This design was run with modified .lib files in place of the original ASAP7 PDK's. Gate delays, capacitances and power were changed (see the excerpt below), so these are not the results of the original ASAP7. The PDK's .lef, .gds and wire RC files are unchanged.

## config.mk

```make
export PLATFORM = asap7
export DESIGN_NAME = modmul_pm_pipe
export DESIGN_NICKNAME = d
export VERILOG_FILES = /design/src/rtl/modmul_pkg.sv /design/src/rtl/modmul_pipe_stage.sv /design/src/rtl/modmul_pm_pipe.sv
export SDC_FILE = /design/constraint.sdc
export NUM_CORES = 1
export LEC_CHECK = 0
export ABC_CLOCK_PERIOD_IN_PS = 470
export BUFFER_PORTS_ARGS = -buffer_cell BUFx2_ASAP7_75t_R
export CORE_ASPECT_RATIO = 1.4
export CORE_MARGIN = 1
export CORE_UTILIZATION = 55
export CORNER = TC
export CTS_CLUSTER_DIAMETER = 30
export DETAILED_ROUTE_END_ITERATION = 8
export PLACE_DENSITY = 0.83
export SETUP_SLACK_MARGIN = 10.0
export SLEW_MARGIN = 20
export SYNTH_ARGS = -nofsm -noshare
export SYNTH_HDL_FRONTEND = slang
export SYNTH_HIERARCHICAL = 1
export SYNTH_MINIMUM_KEEP_SIZE = 0
export SYNTH_SLANG_ARGS = --single-unit
export TC_NLDM_LIB_FILES = /design/modified/asap7sc7p5t_AO_RVT_TT_nldm_211120.lib /design/modified/asap7sc7p5t_INVBUF_RVT_TT_nldm_220122.lib /design/modified/asap7sc7p5t_OA_RVT_TT_nldm_211120.lib /design/modified/asap7sc7p5t_SIMPLE_RVT_TT_nldm_211120.lib /design/modified/asap7sc7p5t_SEQ_RVT_TT_nldm_220123.lib
```

## constraint.sdc

```tcl
# times in ps, capacitances in fF
create_clock -name clk -period 470 [get_ports clk]
set_clock_uncertainty 10 [all_clocks]
set_input_delay 117.5 -clock clk [delete_from_list [all_inputs] [get_ports clk]]
set_output_delay 117.5 -clock clk [all_outputs]
set_load 2 [all_outputs]
```

## src/rtl/modmul_pkg.sv

```systemverilog
// Shared helpers for the pseudo-Mersenne modular multiplier (P = 2^N - C).
// Parameter-dependent constants are derived through these functions by each instance.
package modmul_pkg;

  // Modulus value for a given N/C pair.
  function automatic int calc_p(input int n, input int c);
    return (1 << n) - c;
  endfunction

  // First fold needs room for lo + C*hi with one guard bit.
  function automatic int calc_f1_w(input int n, input int c);
    return n + $clog2(c + 1) + 1;
  endfunction

  // Second fold is bounded below 2P, so one extra bit suffices.
  function automatic int calc_f2_w(input int n);
    return n + 1;
  endfunction

  // Legal pairs guarantee f2 < 2P, so a single conditional subtract finishes the reduction.
  function automatic bit c_ok(input int n, input int c);
    return (n >= 3) && (n <= 31) && (c >= 1) && ((c * (c + 2)) < (1 << n));
  endfunction

  // One pseudo-Mersenne fold: low N bits plus C times everything above.
  function automatic logic [63:0] pm_fold(input logic [63:0] x, input int n, input int c);
    logic [63:0] mask;
    mask = (64'd1 << n) - 64'd1;
    return (x & mask) + (64'(c) * (x >> n));
  endfunction

endpackage

```

## src/rtl/modmul_pipe_stage.sv

```systemverilog
// One {valid, data} pipeline register with elastic ready/hold behaviour.
// A stage accepts new content whenever it is empty or its downstream is draining it.
module modmul_pipe_stage #(
  parameter int W = 8
) (
  input  logic         clk,
  input  logic         reset,
  input  logic         up_valid,
  input  logic [W-1:0] up_data,
  input  logic         down_ready,
  output logic         ready,
  output logic         valid,
  output logic [W-1:0] data
);

  logic         valid_r;
  logic [W-1:0] data_r;

  assign ready = ~valid_r | down_ready;
  assign valid = valid_r;
  assign data  = data_r;

  // Load from upstream when ready (bubbles included), otherwise hold.
  always_ff @(posedge clk or negedge reset) begin
    if (!reset) begin
      valid_r <= 1'b0;
      data_r  <= {W{1'b0}};
    end else if (ready) begin
      valid_r <= up_valid;
      data_r  <= up_data;
    end else begin
      valid_r <= valid_r;
      data_r  <= data_r;
    end
  end

endmodule

```

## src/rtl/modmul_pm_pipe.sv

```systemverilog
// Three-stage pipelined m = (a*b) mod (2^N - C) with valid/ready backpressure.
// Optional sideband tag travelling with each operand pair: define MODMUL_TAG_EN.
import modmul_pkg::*;

module modmul_pm_pipe #(
  parameter int N = 5,
  parameter int C = 3
`ifdef MODMUL_TAG_EN
  ,
  parameter int TAG_W = 4
`endif
) (
  input  logic             clk,
  input  logic             reset,
  input  logic             in_valid,
  output logic             in_ready,
  input  logic [N-1:0]     a,
  input  logic [N-1:0]     b,
`ifdef MODMUL_TAG_EN
  input  logic [TAG_W-1:0] in_tag,
  output logic [TAG_W-1:0] out_tag,
`endif
  output logic             out_valid,
  input  logic             out_ready,
  output logic [N-1:0]     m
);

  localparam int P    = calc_p(N, C);
  localparam int F1_W = calc_f1_w(N, C);
  localparam int F2_W = calc_f2_w(N);
`ifdef MODMUL_TAG_EN
  localparam int TW = TAG_W;
`else
  localparam int TW = 0;
`endif
  localparam int S1_W = TW + 2 * N;
  localparam int S2_W = TW + F1_W;
  localparam int S3_W = TW + N;
  localparam logic [F2_W-1:0] P_W = F2_W'(P);

  if (!c_ok(N, C)) begin : g_param_check
    $fatal(1, "modmul_pm_pipe: N/C pair violates C*(C+2) < 2^N");
  end

  logic [2*N-1:0]  prod_s;
  logic [F1_W-1:0] f1_s;
  logic [F2_W-1:0] f2_s;
  logic [N-1:0]    m_next_s;
  logic [S1_W-1:0] s1_in_s, s1_data_s;
  logic [S2_W-1:0] s2_in_s, s2_data_s;
  logic [S3_W-1:0] s3_in_s, s3_data_s;
  logic            s1_valid_s, s2_valid_s;
  logic            rdy2_s, rdy3_s;

  // Stage-1 input: full-width product of the raw operands.
  always_comb begin
    prod_s = {{N{1'b0}}, a} * {{N{1'b0}}, b};
`ifdef MODMUL_TAG_EN
    s1_in_s = {in_tag, prod_s};
`else
    s1_in_s = prod_s;
`endif
  end

  // Stage-2 input: first fold of the registered product.
  always_comb begin
    f1_s = F1_W'(pm_fold(64'(s1_data_s[2*N-1:0]), N, C));
`ifdef MODMUL_TAG_EN
    s2_in_s = {s1_data_s[S1_W-1 -: TW], f1_s};
`else
    s2_in_s = f1_s;
`endif
  end

  // Stage-3 input: second fold, then one conditional subtract to reach [0, P).
  always_comb begin
    f2_s = F2_W'(pm_fold(64'(s2_data_s[F1_W-1:0]), N, C));
    if (f2_s >= P_W) begin
      m_next_s = N'(f2_s - P_W);
    end else begin
      m_next_s = N'(f2_s);
    end
`ifdef MODMUL_TAG_EN
    s3_in_s = {s2_data_s[S2_W-1 -: TW], m_next_s};
`else
    s3_in_s = m_next_s;
`endif
  end

  modmul_pipe_stage #(.W(S1_W)) u_s1 (
    .clk(clk), .reset(reset),
    .up_valid(in_valid), .up_data(s1_in_s), .down_ready(rdy2_s),
    .ready(in_ready), .valid(s1_valid_s), .data(s1_data_s)
  );

  modmul_pipe_stage #(.W(S2_W)) u_s2 (
    .clk(clk), .reset(reset),
    .up_valid(s1_valid_s), .up_data(s2_in_s), .down_ready(rdy3_s),
    .ready(rdy2_s), .valid(s2_valid_s), .data(s2_data_s)
  );

  modmul_pipe_stage #(.W(S3_W)) u_s3 (
    .clk(clk), .reset(reset),
    .up_valid(s2_valid_s), .up_data(s3_in_s), .down_ready(out_ready),
    .ready(rdy3_s), .valid(out_valid), .data(s3_data_s)
  );

  assign m = s3_data_s[N-1:0];
`ifdef MODMUL_TAG_EN
  assign out_tag = s3_data_s[S3_W-1 -: TW];
`endif

endmodule

```

## asap7_excerpts/config.mk

```make
# From asap7/config.mk (excerpt)
# A value set with ?= is a default, which the design's own settings replace.
export DONT_USE_CELLS          = *x1p*_ASAP7* *xp*_ASAP7*
export DONT_USE_CELLS          += SDF* ICG*
export MIN_ROUTING_LAYER       ?= M2
export MIN_CLK_ROUTING_LAYER   ?= M4
export MAX_ROUTING_LAYER       ?= M7
```

## asap7_excerpts/tech.lef

```lef
# From asap7/lef/asap7_tech_1x_201209.lef (excerpt)
LAYER M2
  TYPE ROUTING ;
  DIRECTION HORIZONTAL ;
  WIDTH 0.018 ;
  PITCH 0.045 0.036 ;
END M2
LAYER M3
  TYPE ROUTING ;
  DIRECTION VERTICAL ;
  PITCH 0.036 ;
  WIDTH 0.018 ;
END M3
LAYER M4
  TYPE ROUTING ;
  DIRECTION HORIZONTAL ;
  PITCH 0.048 ;
  WIDTH 0.024 ;
END M4
LAYER M5
  TYPE ROUTING ;
  DIRECTION VERTICAL ;
  PITCH 0.048 ;
  WIDTH 0.024 ;
END M5
LAYER M6
  TYPE ROUTING ;
  DIRECTION HORIZONTAL ;
  PITCH 0.064 ;
  WIDTH 0.032 ;
END M6
LAYER M7
  TYPE ROUTING ;
  DIRECTION VERTICAL ;
  PITCH 0.064 ;
  WIDTH 0.032 ;
  TYPE ROUTING ;
  DIRECTION VERTICAL ;
END M7
# From asap7/lef/asap7sc7p5t_28_R_1x_220121a.lef (excerpt)
SITE asap7sc7p5t
  CLASS CORE ;
  SIZE 0.054 BY 0.270 ;
END asap7sc7p5t
```

## asap7_excerpts/setRC.tcl

```tcl
# From asap7/setRC.tcl (excerpt)
# kohm/um and fF/um, for estimates until the routed wires are extracted.
set_layer_rc -layer M2 -resistance 4.62311E-02 -capacitance 1.84542E-01
set_layer_rc -layer M3 -resistance 3.63251E-02 -capacitance 1.53955E-01
set_layer_rc -layer M4 -resistance 2.03083E-02 -capacitance 1.89434E-01
set_layer_rc -layer M5 -resistance 1.93005E-02 -capacitance 1.71593E-01
set_layer_rc -layer M6 -resistance 1.18619E-02 -capacitance 1.76146E-01
set_layer_rc -layer M7 -resistance 1.25311E-02 -capacitance 1.47030E-01
set_wire_rc -signal -resistance 3.23151E-02 -capacitance 1.73323E-01
set_wire_rc -clock -resistance 5.13971E-02 -capacitance 1.44549E-01
```

## asap7_excerpts/modified/cells.lib

```liberty
/* Modified .lib (not the original ASAP7 values) */
/* Excerpt of the modified library that the flow read. It holds, for a selection of cell families,
   the type with the most total area after synthesis of run 1. Some cells of the worst setup path
   after layout of run 1 are included. Delay tables are given for some arcs of that path, cut to the
   rows and columns near its slews and loads. Of an arc's conditions, only those that set its delay
   on the path are kept. Further tables are examples, with their first few index points only. All
   files have the units and conditions of the first. Everything else is left out. */
/* /design/modified/asap7sc7p5t_AO_RVT_TT_nldm_211120.lib (modified) */
library (asap7sc7p5t_AO_RVT_TT_nldm_211120) {
  delay_model : table_lookup;
  capacitive_load_unit (1,ff);
  leakage_power_unit : "1pW";
  time_unit : "1ps";
  voltage_unit : "1V";
  nom_voltage : 0.7;
  lu_table_template (delay_template_7x7_x1) {
    variable_1 : input_net_transition;
    variable_2 : total_output_net_capacitance;
  }
  cell (AO21x2_ASAP7_75t_R) {
    area : 0.10206;
    leakage_power () {
      value : 238.787;
    }
    pin (Y) {
      direction : output;
      function : "(A1 * A2) + (B)";
      timing () {
        related_pin : "B";
        timing_sense : positive_unate;
        timing_type : combinational;
        when : "(!A1 * A2)";
        cell_rise (delay_template_7x7_x1) {
          index_1 ("5, 10, 20");
          index_2 ("1.44, 2.88");
          values ( \
            "10.1613, 12.2924", \
            "11.3408, 13.4822", \
            "13.4503, 15.5745" \
          );
        }
      }
    }
    pin (A1) {
      direction : input;
      capacitance : 0.439508;
      rise_capacitance : 0.439508;
      fall_capacitance : 0.433525;
    }
    pin (A2) {
      direction : input;
      capacitance : 0.451722;
      rise_capacitance : 0.451722;
      fall_capacitance : 0.451404;
    }
    pin (B) {
      direction : input;
      capacitance : 0.452232;
      rise_capacitance : 0.446513;
      fall_capacitance : 0.452232;
    }
  }
}
/* /design/modified/asap7sc7p5t_INVBUF_RVT_TT_nldm_220122.lib (modified) */
library (asap7sc7p5t_INVBUF_RVT_TT_nldm_211120) {
  lu_table_template (delay_template_7x7_x1) {
    variable_1 : input_net_transition;
    variable_2 : total_output_net_capacitance;
  }
  power_lut_template (power_template_7x7_x1) {
    variable_1 : input_transition_time;
    variable_2 : total_output_net_capacitance;
  }
  cell (BUFx2_ASAP7_75t_R) {
    area : 0.0729;
    leakage_power () {
      value : 169.168;
    }
    pin (Y) {
      direction : output;
      function : "A";
    }
    pin (A) {
      direction : input;
      capacitance : 0.470166;
      rise_capacitance : 0.470166;
      fall_capacitance : 0.470122;
    }
  }
  cell (BUFx3_ASAP7_75t_R) {
    area : 0.08748;
    pin (Y) {
      direction : output;
      function : "A";
      timing () {
        related_pin : "A";
        timing_sense : positive_unate;
        timing_type : combinational;
        cell_fall (delay_template_7x7_x1) {
          index_1 ("20, 40, 80");
          index_2 ("1.44, 2.88");
          values ( \
            "16.9573, 18.662", \
            "21.736, 23.5294", \
            "28.3375, 30.2669" \
          );
        }
      }
    }
    pin (A) {
      direction : input;
      capacitance : 0.554039;
      rise_capacitance : 0.554039;
      fall_capacitance : 0.554018;
    }
  }
  cell (INVx1_ASAP7_75t_R) {
    area : 0.04374;
    leakage_power () {
      value : 42.4618;
    }
    pin (Y) {
      direction : output;
      function : "!A";
      timing () {
        related_pin : "A";
        timing_sense : negative_unate;
        timing_type : combinational;
        cell_fall (delay_template_7x7_x1) {
          index_1 ("40, 80, 160");
          index_2 ("0.72, 1.44, 2.88");
          values ( \
            "13.6671, 18.3573, 25.3207", \
            "17.8782, 24.4294, 34.1925", \
            "23.1941, 32.1761, 45.6965" \
          );
        }
      }
      internal_power () {
        related_pin : "A";
        rise_power (power_template_7x7_x1) {
          index_1 ("5, 10");
          index_2 ("0.72, 1.44, 2.88");
          values ( \
            "0.134949, 0.13848, 0.140866", \
            "0.129023, 0.132354, 0.133374" \
          );
        }
      }
    }
    pin (A) {
      direction : input;
      capacitance : 0.471145;
      rise_capacitance : 0.471145;
      fall_capacitance : 0.470932;
    }
  }
}
/* /design/modified/asap7sc7p5t_OA_RVT_TT_nldm_211120.lib (modified) */
library (asap7sc7p5t_OA_RVT_TT_nldm_211120) {
  lu_table_template (delay_template_7x7_x1) {
    variable_1 : input_net_transition;
    variable_2 : total_output_net_capacitance;
  }
  cell (OA21x2_ASAP7_75t_R) {
    area : 0.10206;
    leakage_power () {
      value : 129.81;
    }
    pin (Y) {
      direction : output;
      function : "(A1 * B) + (A2 * B)";
      timing () {
        related_pin : "B";
        timing_sense : positive_unate;
        timing_type : combinational;
        when : "(A1 * !A2)";
        cell_rise (delay_template_7x7_x1) {
          index_1 ("5, 10, 20");
          index_2 ("1.44, 2.88");
          values ( \
            "15.9087, 18.5935", \
            "16.7488, 19.4323", \
            "18.4197, 21.0988" \
          );
        }
      }
    }
    pin (A1) {
      direction : input;
      capacitance : 0.382732;
      rise_capacitance : 0.37753;
      fall_capacitance : 0.382732;
    }
    pin (A2) {
      direction : input;
      capacitance : 0.403575;
      rise_capacitance : 0.402908;
      fall_capacitance : 0.403575;
    }
    pin (B) {
      direction : input;
      capacitance : 0.395131;
      rise_capacitance : 0.395131;
      fall_capacitance : 0.389927;
    }
  }
}
/* /design/modified/asap7sc7p5t_SIMPLE_RVT_TT_nldm_211120.lib (modified) */
library (asap7sc7p5t_SIMPLE_RVT_TT_nldm_211120) {
  lu_table_template (delay_template_7x7_x1) {
    variable_1 : input_net_transition;
    variable_2 : total_output_net_capacitance;
  }
  power_lut_template (power_template_7x7_x1) {
    variable_1 : input_transition_time;
    variable_2 : total_output_net_capacitance;
  }
  cell (AND2x2_ASAP7_75t_R) {
    area : 0.08748;
    leakage_power () {
      value : 119.829;
    }
    pin (Y) {
      direction : output;
      function : "(A * B)";
    }
    pin (A) {
      direction : input;
      capacitance : 0.45916;
      rise_capacitance : 0.45916;
      fall_capacitance : 0.446598;
    }
    pin (B) {
      direction : input;
      capacitance : 0.500006;
      rise_capacitance : 0.499724;
      fall_capacitance : 0.500006;
    }
  }
  cell (AND5x2_ASAP7_75t_R) {
    area : 0.2916;
    pin (Y) {
      direction : output;
      function : "(A * B * C * D * E)";
      timing () {
        related_pin : "B";
        timing_sense : positive_unate;
        timing_type : combinational;
        cell_rise (delay_template_7x7_x1) {
          index_1 ("5, 10");
          index_2 ("5.76, 11.52");
          values ( \
            "39.0184, 50.4363", \
            "40.1334, 51.5509" \
          );
        }
      }
    }
    pin (A) {
      direction : input;
      capacitance : 0.947544;
      rise_capacitance : 0.941982;
      fall_capacitance : 0.947544;
    }
    pin (B) {
      direction : input;
      capacitance : 0.901522;
      rise_capacitance : 0.901522;
      fall_capacitance : 0.869089;
    }
    pin (C) {
      direction : input;
      capacitance : 0.928927;
      rise_capacitance : 0.928927;
      fall_capacitance : 0.895869;
    }
    pin (D) {
      direction : input;
      capacitance : 0.900237;
      rise_capacitance : 0.900237;
      fall_capacitance : 0.861346;
    }
    pin (E) {
      direction : input;
      capacitance : 0.888187;
      rise_capacitance : 0.888187;
      fall_capacitance : 0.850818;
    }
  }
  cell (FAx1_ASAP7_75t_R) {
    area : 0.20412;
    leakage_power () {
      value : 152.776;
    }
    pin (CON) {
      direction : output;
      function : "(!A * !B) + (!A * !CI) + (!B * !CI)";
      internal_power () {
        related_pin : "CI";
        when : "(!A * B)";
        rise_power (power_template_7x7_x1) {
          index_1 ("5, 10");
          index_2 ("0.72, 1.44, 2.88");
          values ( \
            "0.168527, 0.169182, 0.169802", \
            "0.167335, 0.167911, 0.168674" \
          );
        }
      }
    }
    pin (SN) {
      direction : output;
      function : "(A * B * !CI) + (A * !B * CI) + (!A * B * CI) + (!A * !B * !CI)";
      timing () {
        related_pin : "CON";
        timing_sense : negative_unate;
        timing_type : combinational_rise;
        when : "(!A * !B * CI)";
        cell_rise (delay_template_7x7_x1) {
          index_1 ("20, 40, 80");
          index_2 ("0.72, 1.44");
          values ( \
            "16.8256, 21.3024", \
            "22.1539, 27.8474", \
            "29.2486, 37.2369" \
          );
        }
      }
    }
    pin (A) {
      direction : input;
      capacitance : 1.80869;
      rise_capacitance : 1.80506;
      fall_capacitance : 1.80869;
    }
    pin (B) {
      direction : input;
      capacitance : 1.97674;
      rise_capacitance : 1.9759;
      fall_capacitance : 1.97674;
    }
    pin (CI) {
      direction : input;
      capacitance : 1.47952;
      rise_capacitance : 1.47738;
      fall_capacitance : 1.47952;
    }
  }
  cell (NAND2x1_ASAP7_75t_R) {
    area : 0.08748;
    leakage_power () {
      value : 97.622;
    }
    pin (Y) {
      direction : output;
      function : "(!A) + (!B)";
    }
    pin (A) {
      direction : input;
      capacitance : 0.851557;
      rise_capacitance : 0.851557;
      fall_capacitance : 0.820415;
    }
    pin (B) {
      direction : input;
      capacitance : 0.851685;
      rise_capacitance : 0.850405;
      fall_capacitance : 0.851685;
    }
  }
  cell (NAND2x2_ASAP7_75t_R) {
    area : 0.1458;
    pin (Y) {
      direction : output;
      function : "(!A) + (!B)";
      timing () {
        related_pin : "A";
        timing_sense : negative_unate;
        timing_type : combinational;
        cell_rise (delay_template_7x7_x1) {
          index_1 ("5, 10, 20");
          index_2 ("1.44, 2.88, 5.76");
          values ( \
            "8.2464, 10.6753, 15.2476", \
            "9.6012, 11.997, 16.712", \
            "12.5169, 14.952, 19.6287" \
          );
        }
      }
    }
    pin (A) {
      direction : input;
      capacitance : 1.65296;
      rise_capacitance : 1.65296;
      fall_capacitance : 1.58888;
    }
    pin (B) {
      direction : input;
      capacitance : 1.75399;
      rise_capacitance : 1.7528;
      fall_capacitance : 1.75399;
    }
  }
  cell (NOR2x1_ASAP7_75t_R) {
    area : 0.08748;
    leakage_power () {
      value : 86.1659;
    }
    pin (Y) {
      direction : output;
      function : "(!A * !B)";
      timing () {
        related_pin : "A";
        timing_sense : negative_unate;
        timing_type : combinational;
        cell_rise (delay_template_7x7_x1) {
          index_1 ("5, 10");
          index_2 ("0.72, 1.44, 2.88");
          values ( \
            "10.7305, 13.9744, 20.3647", \
            "12.469, 15.7384, 22.162" \
          );
        }
      }
    }
    pin (A) {
      direction : input;
      capacitance : 0.801088;
      rise_capacitance : 0.770994;
      fall_capacitance : 0.801088;
    }
    pin (B) {
      direction : input;
      capacitance : 0.813744;
      rise_capacitance : 0.813744;
      fall_capacitance : 0.811768;
    }
  }
  cell (OR2x2_ASAP7_75t_R) {
    area : 0.08748;
    leakage_power () {
      value : 108.134;
    }
    pin (Y) {
      direction : output;
      function : "(A) + (B)";
      timing () {
        related_pin : "A";
        timing_sense : positive_unate;
        timing_type : combinational;
        cell_rise (delay_template_7x7_x1) {
          index_1 ("5, 10, 20");
          index_2 ("1.44, 2.88, 5.76");
          values ( \
            "12.7093, 15.0267, 19.1723", \
            "13.9211, 16.2495, 20.397", \
            "16.2342, 18.5325, 22.6783" \
          );
        }
      }
    }
    pin (A) {
      direction : input;
      capacitance : 0.506717;
      rise_capacitance : 0.495458;
      fall_capacitance : 0.506717;
    }
    pin (B) {
      direction : input;
      capacitance : 0.520764;
      rise_capacitance : 0.520764;
      fall_capacitance : 0.519559;
    }
  }
  cell (TIEHIx1_ASAP7_75t_R) {
    area : 0.04374;
    leakage_power () {
      value : 0.929443;
    }
    pin (H) {
      direction : output;
      function : "1";
    }
  }
  cell (XNOR2x2_ASAP7_75t_R) {
    area : 0.16038;
    leakage_power () {
      value : 179.768;
    }
    pin (Y) {
      direction : output;
      function : "(A * B) + (!A * !B)";
    }
    pin (A) {
      direction : input;
      capacitance : 0.865663;
      rise_capacitance : 0.86187;
      fall_capacitance : 0.865663;
    }
    pin (B) {
      direction : input;
      capacitance : 0.83691;
      rise_capacitance : 0.83691;
      fall_capacitance : 0.743835;
    }
  }
  cell (XOR2x1_ASAP7_75t_R) {
    area : 0.17496;
    pin (Y) {
      direction : output;
      function : "(A * !B) + (!A * B)";
      timing () {
        related_pin : "B";
        timing_sense : positive_unate;
        timing_type : combinational;
        when : "!A";
        cell_rise (delay_template_7x7_x1) {
          index_1 ("10, 20, 40");
          index_2 ("0.72, 1.44, 2.88");
          values ( \
            "17.4733, 20.0494, 25.0263", \
            "19.8446, 22.4556, 27.5152", \
            "23.595, 26.2059, 31.2273" \
          );
        }
      }
    }
    pin (A) {
      direction : input;
      capacitance : 1.35191;
      rise_capacitance : 1.35191;
      fall_capacitance : 1.33747;
    }
    pin (B) {
      direction : input;
      capacitance : 1.3551;
      rise_capacitance : 1.3551;
      fall_capacitance : 1.31791;
    }
  }
}
/* /design/modified/asap7sc7p5t_SEQ_RVT_TT_nldm_220123.lib (modified) */
library (asap7sc7p5t_SEQ_RVT_TT_nldm_220123) {
  lu_table_template (delay_template_7x7) {
    variable_1 : input_net_transition;
    variable_2 : total_output_net_capacitance;
  }
  power_lut_template (passive_power_template_7x1) {
    variable_1 : input_transition_time;
  }
  cell (DFFASRHQNx1_ASAP7_75t_R) {
    area : 0.37908;
    leakage_power () {
      value : 219.302;
    }
    pin (QN) {
      direction : output;
      function : "IQN";
      timing () {
        related_pin : "CLK";
        timing_sense : non_unate;
        timing_type : rising_edge;
        cell_rise (delay_template_7x7) {
          index_1 ("5, 10, 20");
          index_2 ("0.72, 1.44");
          values ( \
            "57.4403, 63.2493", \
            "59.372, 65.1791", \
            "63.13, 68.9565" \
          );
        }
      }
    }
    pin (CLK) {
      direction : input;
      capacitance : 0.421238;
      rise_capacitance : 0.421238;
      fall_capacitance : 0.419597;
      internal_power () {
        when : "(!D * !RESETN * !SETN * !QN)";
        rise_power (passive_power_template_7x1) {
          index_1 ("5, 10, 20");
          values ( \
            "0.312406, 0.309006, 0.303297" \
          );
        }
      }
    }
    pin (D) {
      direction : input;
      capacitance : 0.511128;
      rise_capacitance : 0.511128;
      fall_capacitance : 0.508467;
    }
    pin (RESETN) {
      direction : input;
      capacitance : 0.673209;
      rise_capacitance : 0.673209;
      fall_capacitance : 0.670965;
    }
    pin (SETN) {
      direction : input;
      capacitance : 0.9823;
      rise_capacitance : 0.980288;
      fall_capacitance : 0.9823;
    }
    ff (IQN,IQNN) {
      clear : "!SETN";
      clocked_on : "CLK";
      next_state : "!D";
      preset : "!RESETN";
    }
  }
}
```

# results with the modified .lib
* The excerpt's cells in the synthesized netlist of run 1
Instances and area:
- DFFASRHQNx1 | count 26, area 9.856 um^2
- FAx1 | count 22, area 4.491 um^2
- INVx1 | count 73, area 3.193 um^2
- OA21x2 | count 28, area 2.858 um^2
- AO21x2 | count 23, area 2.347 um^2
- XNOR2x2 | count 12, area 1.925 um^2
- AND2x2 | count 17, area 1.487 um^2
- NAND2x1 | count 13, area 1.137 um^2
- NOR2x1 | count 13, area 1.137 um^2
- BUFx2 | count 9, area 0.656 um^2
- OR2x2 | count 5, area 0.437 um^2
- AND5x2 | count 1, area 0.292 um^2
- BUFx3 | count 3, area 0.262 um^2
- XOR2x1 | count 1, area 0.175 um^2
- TIEHIx1 | count 3, area 0.131 um^2
- other types (25) | count 70, area 8.194 um^2
- total | count 319, area 38.579 um^2

* Cell delays on the worst setup path of the routed design of run 1
Extracted parasitics: loads include the wires, and delays are computed at the effective capacitance, not at the whole load.
Start of the path: path type in2reg, arrival at the input port 117.5 ps
Arc by arc:
- BUFx12f | arc A -> Y, edge in and out fall -> fall, input wire delay 0.1 ps, input slew 0.3 ps, output load 2.37 fF, arc delay 10.1 ps
- NAND2x2 | arc A -> Y, edge in and out fall -> rise, input wire delay 0.2 ps, input slew 4.9 ps, output load 1.95 fF, arc delay 9.0 ps
- INVx3 | arc A -> Y, edge in and out rise -> fall, input wire delay 0.1 ps, input slew 11.9 ps, output load 2.94 fF, arc delay 9.0 ps
- FAx1 | arc A -> SN, edge in and out fall -> fall, input wire delay 0.5 ps, input slew 10.3 ps, output load 0.66 fF, arc delay 38.9 ps
- INVx1 | arc A -> Y, edge in and out fall -> rise, input wire delay 0.1 ps, input slew 25.3 ps, output load 1.73 fF, arc delay 18.4 ps
- FAx1 | arc CI -> CON, edge in and out rise -> fall, input wire delay 0.1 ps, input slew 22.3 ps, output load 1.65 fF, arc delay 25.7 ps
- FAx1 | arc CON -> SN, edge in and out fall -> rise, input wire delay 0.0 ps, input slew 34.7 ps, output load 0.91 fF, arc delay 22.2 ps
- INVx1 | arc A -> Y, edge in and out rise -> fall, input wire delay 0.1 ps, input slew 40.7 ps, output load 1.90 fF, arc delay 20.6 ps
- FAx1 | arc CI -> CON, edge in and out fall -> rise, input wire delay 0.3 ps, input slew 23.8 ps, output load 1.35 fF, arc delay 30.1 ps
- FAx1 | arc CON -> SN, edge in and out rise -> fall, input wire delay 0.0 ps, input slew 45.1 ps, output load 0.86 fF, arc delay 20.4 ps
- BUFx3 | arc A -> Y, edge in and out fall -> fall, input wire delay 0.1 ps, input slew 31.4 ps, output load 1.89 fF, arc delay 20.1 ps
- MAJx2 | arc C -> Y, edge in and out fall -> fall, input wire delay 0.3 ps, input slew 7.6 ps, output load 1.07 fF, arc delay 27.6 ps
- MAJx2 | arc C -> Y, edge in and out fall -> fall, input wire delay 0.1 ps, input slew 11.4 ps, output load 1.78 fF, arc delay 30.5 ps
- INVx2 | arc A -> Y, edge in and out fall -> rise, input wire delay 0.1 ps, input slew 14.1 ps, output load 0.97 fF, arc delay 8.6 ps
- AND5x2 | arc B -> Y, edge in and out rise -> rise, input wire delay 0.1 ps, input slew 8.5 ps, output load 0.49 fF, arc delay 29.4 ps
- AO221x1 | arc C -> Y, edge in and out rise -> rise, input wire delay 0.0 ps, input slew 11.3 ps, output load 1.49 fF, arc delay 15.2 ps
- XOR2x1 | arc B -> Y, edge in and out rise -> rise, input wire delay 0.1 ps, input slew 13.0 ps, output load 0.56 fF, arc delay 17.6 ps
- OA21x2 | arc B -> Y, edge in and out rise -> rise, input wire delay 0.0 ps, input slew 12.3 ps, output load 0.56 fF, arc delay 15.5 ps
- AO21x2 | arc B -> Y, edge in and out rise -> rise, input wire delay 0.0 ps, input slew 7.7 ps, output load 0.68 fF, arc delay 9.7 ps
End of the path: arrival 498.4 ps, required time 480.4 ps, setup slack -18.1 ps

# results with the modified .lib
==> results by group, run 1 <==
Clock network
  • H-tree levels: 1
  • Inserted Clock Buffers: 3
  • Sink Count: 26
  • CTS max path bufs: 2
  • CTS tree: done
  • Hold-fix buffers, CTS: 0
  • Root Driver: BUFx2
  • Reg clk slew, reported paths: 32 ps
  • Clock latency on the worst-skew pair: 38 ps

Global route
  • Grt ovf: 0
  • Vias in the first global route: 2900
  • Global-route wire length before repair: 1157 µm
  • Tot GR Track Use: 8.261%
  • Pin count of the biggest net entering global routing: 27

Power and ir drop
  • VDD IR max: 3.391 mV
  • P_leak: 36.07 nW
  • PwrDens: 14510 mW/mm²

Timing
  • Slew Viols, Final: 0
  • Count of final setup violators: 5
  • Slew headroom: 74.06%
  • FMAX: 2049 MHz
  • Fin crit share: 103.8%
  • Worst-Margin Slew: 83.02 ps
  • Worst setup margin: -18.06 ps
  • Hold WS: 55.20 ps
  • Period minus WS final: 488.1 ps
  • Setup TNS Final: -58.21 ps
  • RSZ-0062 raised after global routing: yes
  • Hold Fails Final Rpt: 0

Route
  • Average wire per standard cell: 1.401 µm
  • DRC: 0
  • DRT iter0 DRCs: 38
  • Via count: 2724
  • Routed Antenna Nets: 0
  • Routed Wire Length: 678 µm
  • Drt pass-1 iters: 4
  • Via-to-Cell Ratio: 5.628

Place
  • Dpl hpwl: 540.5 µm
  • Gpl congestion: 0.5710
  • Number of port buffers: 20
  • Placed insts: 463

Worst setup path
  • Worst Setup End Kind: flop
  • Setup CP Type: in2reg
  • Slack of the worst reg-to-reg path: 9 ps
  • Worst setup SP type: input port
  • Crit Reg-Reg Endpoint: u_s3/data[1]$_DFFE_PN0P_
  • Worst reg2reg startpoint: u_s2/data[5]$_DFFE_PN0P_
  • Crit Path Max Fanout: 2
  • CP arrival: 498 ps
  • Worst path required time: 480 ps
  • Worst r2r path cells: 18

Run
  • Max cap viols: 0

Floorplanning
  • Starting Density: 56.54%
  • Die H: 11.91 µm
  • Total Die Area: 108.1 µm²
  • Core outline area: 68.23 µm²
  • I/O pins: 21
  • Standard-cell rows: 36
  • Die width: 9.078 µm

Final layout
  • Diode count: 0
  • Layout cell share with drive strength beyond 1: 50.49%
  • Post-Layout Cell Count: 484
  • Area delta synth->final: 26.53%
  • Final #Nets: 449
  • Fill cells: 336

Yosys
  • Netlist Area Pre-Place: 38.58 µm²
  • Synth area leaders: DFFASRHQNx1, FAx1, INVx1
  • Synthesized flop and latch total: 26
  • Async set or reset register ratio after synthesis: 100.0%
  • Most used flip-flop cell after synthesis: DFFASRHQNx1
  • Post-Syn Area per Cell: 0.1209 µm²
  • Post-synthesis sequential area ratio: 25.55%
  • Netlist cell types: 40
  • Post-Syn Instances: 319
  • Area leader, netlist: DFFASRHQNx1
  • Syn. warnings: 35
  • Synth top area share: 25.55%

Worst hold path
  • Type of the tightest min-delay check: reg2reg
  • Hold EP: u_s3/data[3]$_DFFE_PN0P_
  • Hold path depth: 2
  • HP Start: u_s3/data[3]$_DFFE_PN0P_

Outcome
  • Outcome: complete, but fails checks
  • Failing checks: setup timing
critical path, cell delays in order:
cell,delay (ps)
BUFx12f,10
NAND2x2,9
INVx3,9
FAx1,39
INVx1,18
FAx1,48
INVx1,21
FAx1,51
BUFx3,20
MAJx2,28
MAJx2,31
INVx2,9
AND5x2,29
AO221x1,15
XOR2x1,18
OA21x2,15
AO21x2,10
power by group:
part	internal, mW	switching [mW]
Combinational	0.330	0.229
Sequential	0.114	0.00802
Clock	0.00916	0.0183
kinds of logic after synthesis:
| kind of cell | Yosys count | synth area share (%) |
|---|---|---|
| AND/OR/NAND/NOR | 70 | 17.54 |
| buffers and inverters | 96 | 13.00 |
| other | 4 | 0.4535 |
| XOR/XNOR | 21 | 8.919 |
| flip-flops | 26 | 25.55 |
| AO/OA/AOI/OAI | 75 | 21.20 |
| adder cells (fa/ha/maj) | 27 | 13.34 |
cell usage in the layout, fill, tap and decap left out, types with 2 or more instances in the layout:
cell         instances
AND3x1               9
AOI21x1              4
OA22x2               2
AO32x1               3
AO21x2              23
OR5x1                2
INVx3                2
MAJx2                5
INVx4                3
AO21x1               6
XNOR2x2             12
BUFx3               60
BUFx6f               3
NOR2x2               2
BUFx12f              4
AND2x4               5
DFFASRHQNx1         26
BUFx2               17
XNOR2x1              4
TIEHIx1             26
AND2x2              15
AO22x1               2
NOR2x1              13
NAND2x1             11
XOR2x2               4
OR3x1                3
INVx2               11
OR2x2                5
INVx1               66
NAND2x2              2
FAx1                22
OA21x2              28
synth_stat cells, types with 3 or more instances:
library cell / number
INVx1: 73
OA21x2: 28
DFFASRHQNx1: 26
AO21x2: 23
FAx1: 22
AND2x2: 17
NAND2x1: 13
NOR2x1: 13
XNOR2x2: 12
AND3x1: 9
BUFx2: 9
INVx2: 8
AO21x1: 6
MAJx2: 5
OR2x2: 5
AOI21x1: 4
XNOR2x1: 4
XOR2x2: 4
AND2x4: 3
AO32x1: 3
BUFx3: 3
BUFx6f: 3
OR3x1: 3
TIEHIx1: 3
sequential cells by signal, indices dropped and copies added (netlist names):
register and cells:
u_s1/data 10, u_s3/data 5, u_s2/valid 1, u_s1/valid 1, u_s2/data 8, u_s3/valid 1
layout make-up:
type	instances	area (µm²)	area share, %
inverter	81	3.849	7.885
sequential	26	9.856	20.19
multi-input combinational	193	23.77	48.69
timing repair buffer	81	7.757	15.89
tap	72	2.100	4.301
tie	27	1.181	2.419
clock inverter	1	0.08748	0.1792
clock buffer	3	0.2187	0.4480
what timing repair did:
item / 4_1_cts / 5_1_grt
hold endpoints to repair: 0 / 0
pin swaps: 13 / 17
endpoints found under the setup margin: 9 / 8
resized for setup: 25 / 7
setup buffers: 9 / 8
layer usage:
layer | share of wire (%) | wire length (µm) | global-route usage [%]
M2 | 28 | 190 | 13.36
M3 | 64 | 437 | 22.20
M4 | 4.1 | 28 | 1.066
M5 | 3.2 | 22 | 2.357
M6 | 0 | 0 | 0
M7 | 0 | 0 | 0
per-stage QoR:
step	setup slack [ps]	area, µm²	utilization, %	power [mW]
final	-18.06	48.81	71.54	0.7084
after global placement	-46.55	45.93	67.31	0.6094
after detailed placement	-60.42	45.93	67.31	0.6193
after floorplan	-46.07	40.33	-	0.5310
after CTS	-11.55	47.97	70.30	0.6813
after global routing	-31.49	48.81	71.54	0.7382
how the worst max path moves through the flow:
stage                                to  from  slack [ps]
4_1_cts        u_s1/data[8]$_DFFE_PN0P_  a[2]         -12
3_3_place_gp   u_s1/data[8]$_DFFE_PN0P_  b[2]         -47
5_1_grt        u_s1/data[8]$_DFFE_PN0P_  a[2]         -31
6_report       u_s1/data[8]$_DFFE_PN0P_  a[2]         -18
3_5_place_dp   u_s1/data[8]$_DFFE_PN0P_  b[2]         -60
2_1_floorplan  u_s1/data[8]$_DFFE_PN0P_  b[2]         -46
No activity file was read; power rests on OpenSTA's default activity.
==> inputs of run 2 (changes only) <==
--- a/config.mk
+++ b/config.mk
@@ -9,11 +9,11 @@
 export BUFFER_PORTS_ARGS = -buffer_cell BUFx2_ASAP7_75t_R
 export CORE_ASPECT_RATIO = 1.4
 export CORE_MARGIN = 1
-export CORE_UTILIZATION = 55
+export CORE_UTILIZATION = 50
 export CORNER = TC
 export CTS_CLUSTER_DIAMETER = 30
 export DETAILED_ROUTE_END_ITERATION = 8
-export PLACE_DENSITY = 0.83
+export PLACE_DENSITY = 0.78
 export SETUP_SLACK_MARGIN = 10.0
 export SLEW_MARGIN = 20
 export SYNTH_ARGS = -nofsm -noshare
# results with the modified .lib
==> results by group, run 2 (synthesized netlist as in run 1, its figures left out) <==
Place
  • Dpl hpwl: 536.5 µm (-0.74%)
  • Placed Area: 45.99 µm² (+0.13%)
  • Gpl congestion: 0.5613 (-1.7%)
  • Number of port buffers: 20 (unchanged)

Route
  • DRC: 0 (unchanged)
  • Via count: 2682 (-1.5%)
  • Routed Antenna Nets: 0 (unchanged)
  • DRT iter0 DRCs: 53 (+39%)
  • Routed Wire Length: 644 µm (-5.0%)
  • Via-to-Cell Ratio: 5.507 (-2.1%)
  • Drt pass-1 iters: 4 (unchanged)
  • Average wire per standard cell: 1.322 µm (-5.6%)

Worst setup path
  • Worst Setup End Kind: flop
  • Slowest stage delay, CP: 47 ps (-4 ps)
  • CP top delay family: adder cells
  • CP arrival: 482 ps (-16 ps)
  • Worst Path Buf+Inv: 5 (-1)
  • Worst path required time: 480 ps (about the same)
  • Worst r2r path cells: 17 (-1)
  • Setup CP Type: in2reg
  • CP most frequent cell: FAx1
  • Crit Path Max Fanout: 4 (+2)
  • Stages on the worst setup path: 16 (-1)
  • Crit path max-delay cell type: FAx1
  • Crit-path cells: BUFx12f, AND2x4, FAx1, INVx1, FAx1, INVx1, FAx1, BUFx3, MAJx2, MAJx2, INVx2, AND5x2, AO221x1, XOR2x1, OA21x2, AO21x2
  • Worst setup SP type: input port

Global route
  • Pin count of the biggest net entering global routing: 27 (unchanged)
  • M3 usage in global routing: 19.66% (-2.5 points)
  • M4 usage: 1.093% (+0.028 points)
  • Tot GR Track Use: 7.215% (-1.0 points)
  • Grt ovf: 0 (unchanged)
  • M2 GRT Util: 11.83% (-1.5 points)
  • Vias in the first global route: 2803 (-3.3%)
  • GR peak layer: M3
  • Global-route wire length before repair: 1120 µm (-3.2%)

Clock network
  • Inserted Clock Buffers: 3 (unchanged)
  • Sink Count: 26 (unchanged)
  • Root Driver: BUFx2
  • Clock latency on the worst-skew pair: 38 ps (about the same)
  • CTS max path bufs: 2 (unchanged)
  • CTS tree: done
  • Reg clk slew, reported paths: 33 ps (about the same)
  • H-tree levels: 1 (unchanged)

Run
  • Max cap viols: 0 (unchanged)

Power and ir drop
  • Clock power share: 3.9% (about the same)
  • Flop pwr share: 17.3% (about the same)
  • Switching power share of the total: 35.28% (-0.79 points)
  • P_leak: 35.51 nW (-1.5%)
  • Pint: 457.0 µW (+0.92%)
  • PwrDens: 14500 mW/mm² (about the same)
  • Comb pwr share: 78.8% (about the same)
  • VDD IR max: 3.615 mV (+6.6%)
  • Psw: 249.2 µW (-2.5%)

Timing
  • Setup TNS Final: -2.144 ps (+56.06 ps)
  • FMAX: 2118 MHz (+3.4%)
  • Hold Fails Final Rpt: 0 (unchanged)
  • Fin crit share: 100.5% (-3.4 points)
  • Slew headroom: 72.40% (-1.7 points)
  • Count of final setup violators: 1 (-4)
  • Worst-Margin Slew: 88.31 ps (+5.296 ps)
  • Slew Viols, Final: 0 (unchanged)
  • Period minus WS final: 472.1 ps (-15.91 ps)
  • Worst setup margin: -2.144 ps (+15.91 ps)
  • RSZ-0062 raised after global routing: yes

Floorplanning
  • Die H: 12.39 µm (+4.1%)
  • Core outline area: 75.35 µm² (+10%)
  • I/O pins: 21 (unchanged)
  • Die width: 9.423 µm (+3.8%)
  • Starting Density: 51.20% (-5.3 points)
  • Standard-cell rows: 38 (+5.6%)
  • Total Die Area: 116.8 µm² (+8.0%)

Final layout
  • Largest register FFs: 10 (unchanged)
  • Commonest non-fill, non-tap cell in the layout: INVx1
  • Leading cell types in the layout, fill and taps excluded: INVx1, BUFx3, OA21x2, DFFASRHQNx1, TIEHIx1
  • Layout cell share with drive strength beyond 1: 50.61% (+0.12 points)
  • Design Area, Final: 48.70 µm² (-0.24%)
  • Area delta synth->final: 26.23%
  • Diode count: 0 (unchanged)
  • Post-layout util: 64.63% (-6.9 points)
  • Final #Nets: 448 (-0.22%)

Outcome
  • Outcome: complete, but fails checks
  • Failing checks: setup timing

Worst hold path
  • Hold path depth: 2 (unchanged)
  • Type of the tightest min-delay check: reg2reg
==> run 2: stage by stage <==
stage	setup slack (ps)	cells	hold WS [ps]	power (mW)
floorplan	-46.07	342	56.07	0.5310
global placement	-46.95	467	57.72	0.6104
detailed placement	-55.42	467	58.09	0.6182
CTS	-3.471	481	55.55	0.6874
global route	-18.21	487	56.54	0.7338
finish	-2.144	487	55.18	0.7063
==> run 2: power by group through the flow <==
stage | Clock [mW] | Combinational [mW] | Sequential [mW]
4_1_cts | 0.0281 | 0.538 | 0.122
3_5_place_dp | 0 | 0.494 | 0.124
3_3_place_gp | 0 | 0.487 | 0.124
2_1_floorplan | 0 | 0.409 | 0.122
6_report | 0.0276 | 0.557 | 0.122
5_1_grt | 0.0303 | 0.580 | 0.123
==> run 2: final timing paths <==
| kind | startpoint | end | slack, ps |
|---|---|---|---|
| setup / recovery | a[0] | u_s1/data[8]$_DFFE_PN0P_ | -2 |
| hold / removal | u_s3/data[0]$_DFFE_PN0P_ | u_s3/data[0]$_DFFE_PN0P_ | 55 |
| setup reg to reg | u_s2/data[6]$_DFFE_PN0P_ | u_s3/data[1]$_DFFE_PN0P_ | 4 |
| hold reg to reg | u_s3/data[0]$_DFFE_PN0P_ | u_s3/data[0]$_DFFE_PN0P_ | 55 |
| max in group asynchronous | reset | u_s1/valid$_DFFE_PN0P_ | 357 |
| min in group asynchronous | reset | u_s3/data[0]$_DFFE_PN0P_ | 61 |
==> run 2: final cells by class <==
cell class,instances,area (µm²)
Multi-Input combinational cell,193,23.82
Clock buffer,3,0.2187
Tap cell,76,2.216
Fill cell,392,26.65
Tie cell,27,1.181
Timing Repair Buffer,80,7.494
Clock inverter,1,0.08748
Sequential cell,26,9.856
Inverter,81,3.820
==> run 2: worst register-to-register path, stage by stage, from the launching register on <==
cell and delay [ps]:
DFFASRHQNx1 72, INVx2 15, INVx3 10, FAx1 46, INVx1 20, OR3x1 26
FAx1 21, INVx1 18, FAx1 35, FAx1 59, INVx1 21, NAND2x1 14
OA21x2 18, NOR2x1 9, OA33x2 26, OAI21x1 6, OA21x2 16, AO21x2 10
==> run 2: metal layers <==
metal,wire [µm],part of all wire [%]
M2,189,29
M7,0,0
M3,413,64
M4,27,4.2
M5,13,2.0
M6,0,0
==> run 2: timing repair <==
action | CTS | global route
hold buffers | 0 | 0
setup buffers | 10 | 6
gates resized for setup | 25 | 5
endpoints found under the hold margin | 0 | 0
pin swaps | 18 | 8
endpoints found under the setup margin | 9 | 8
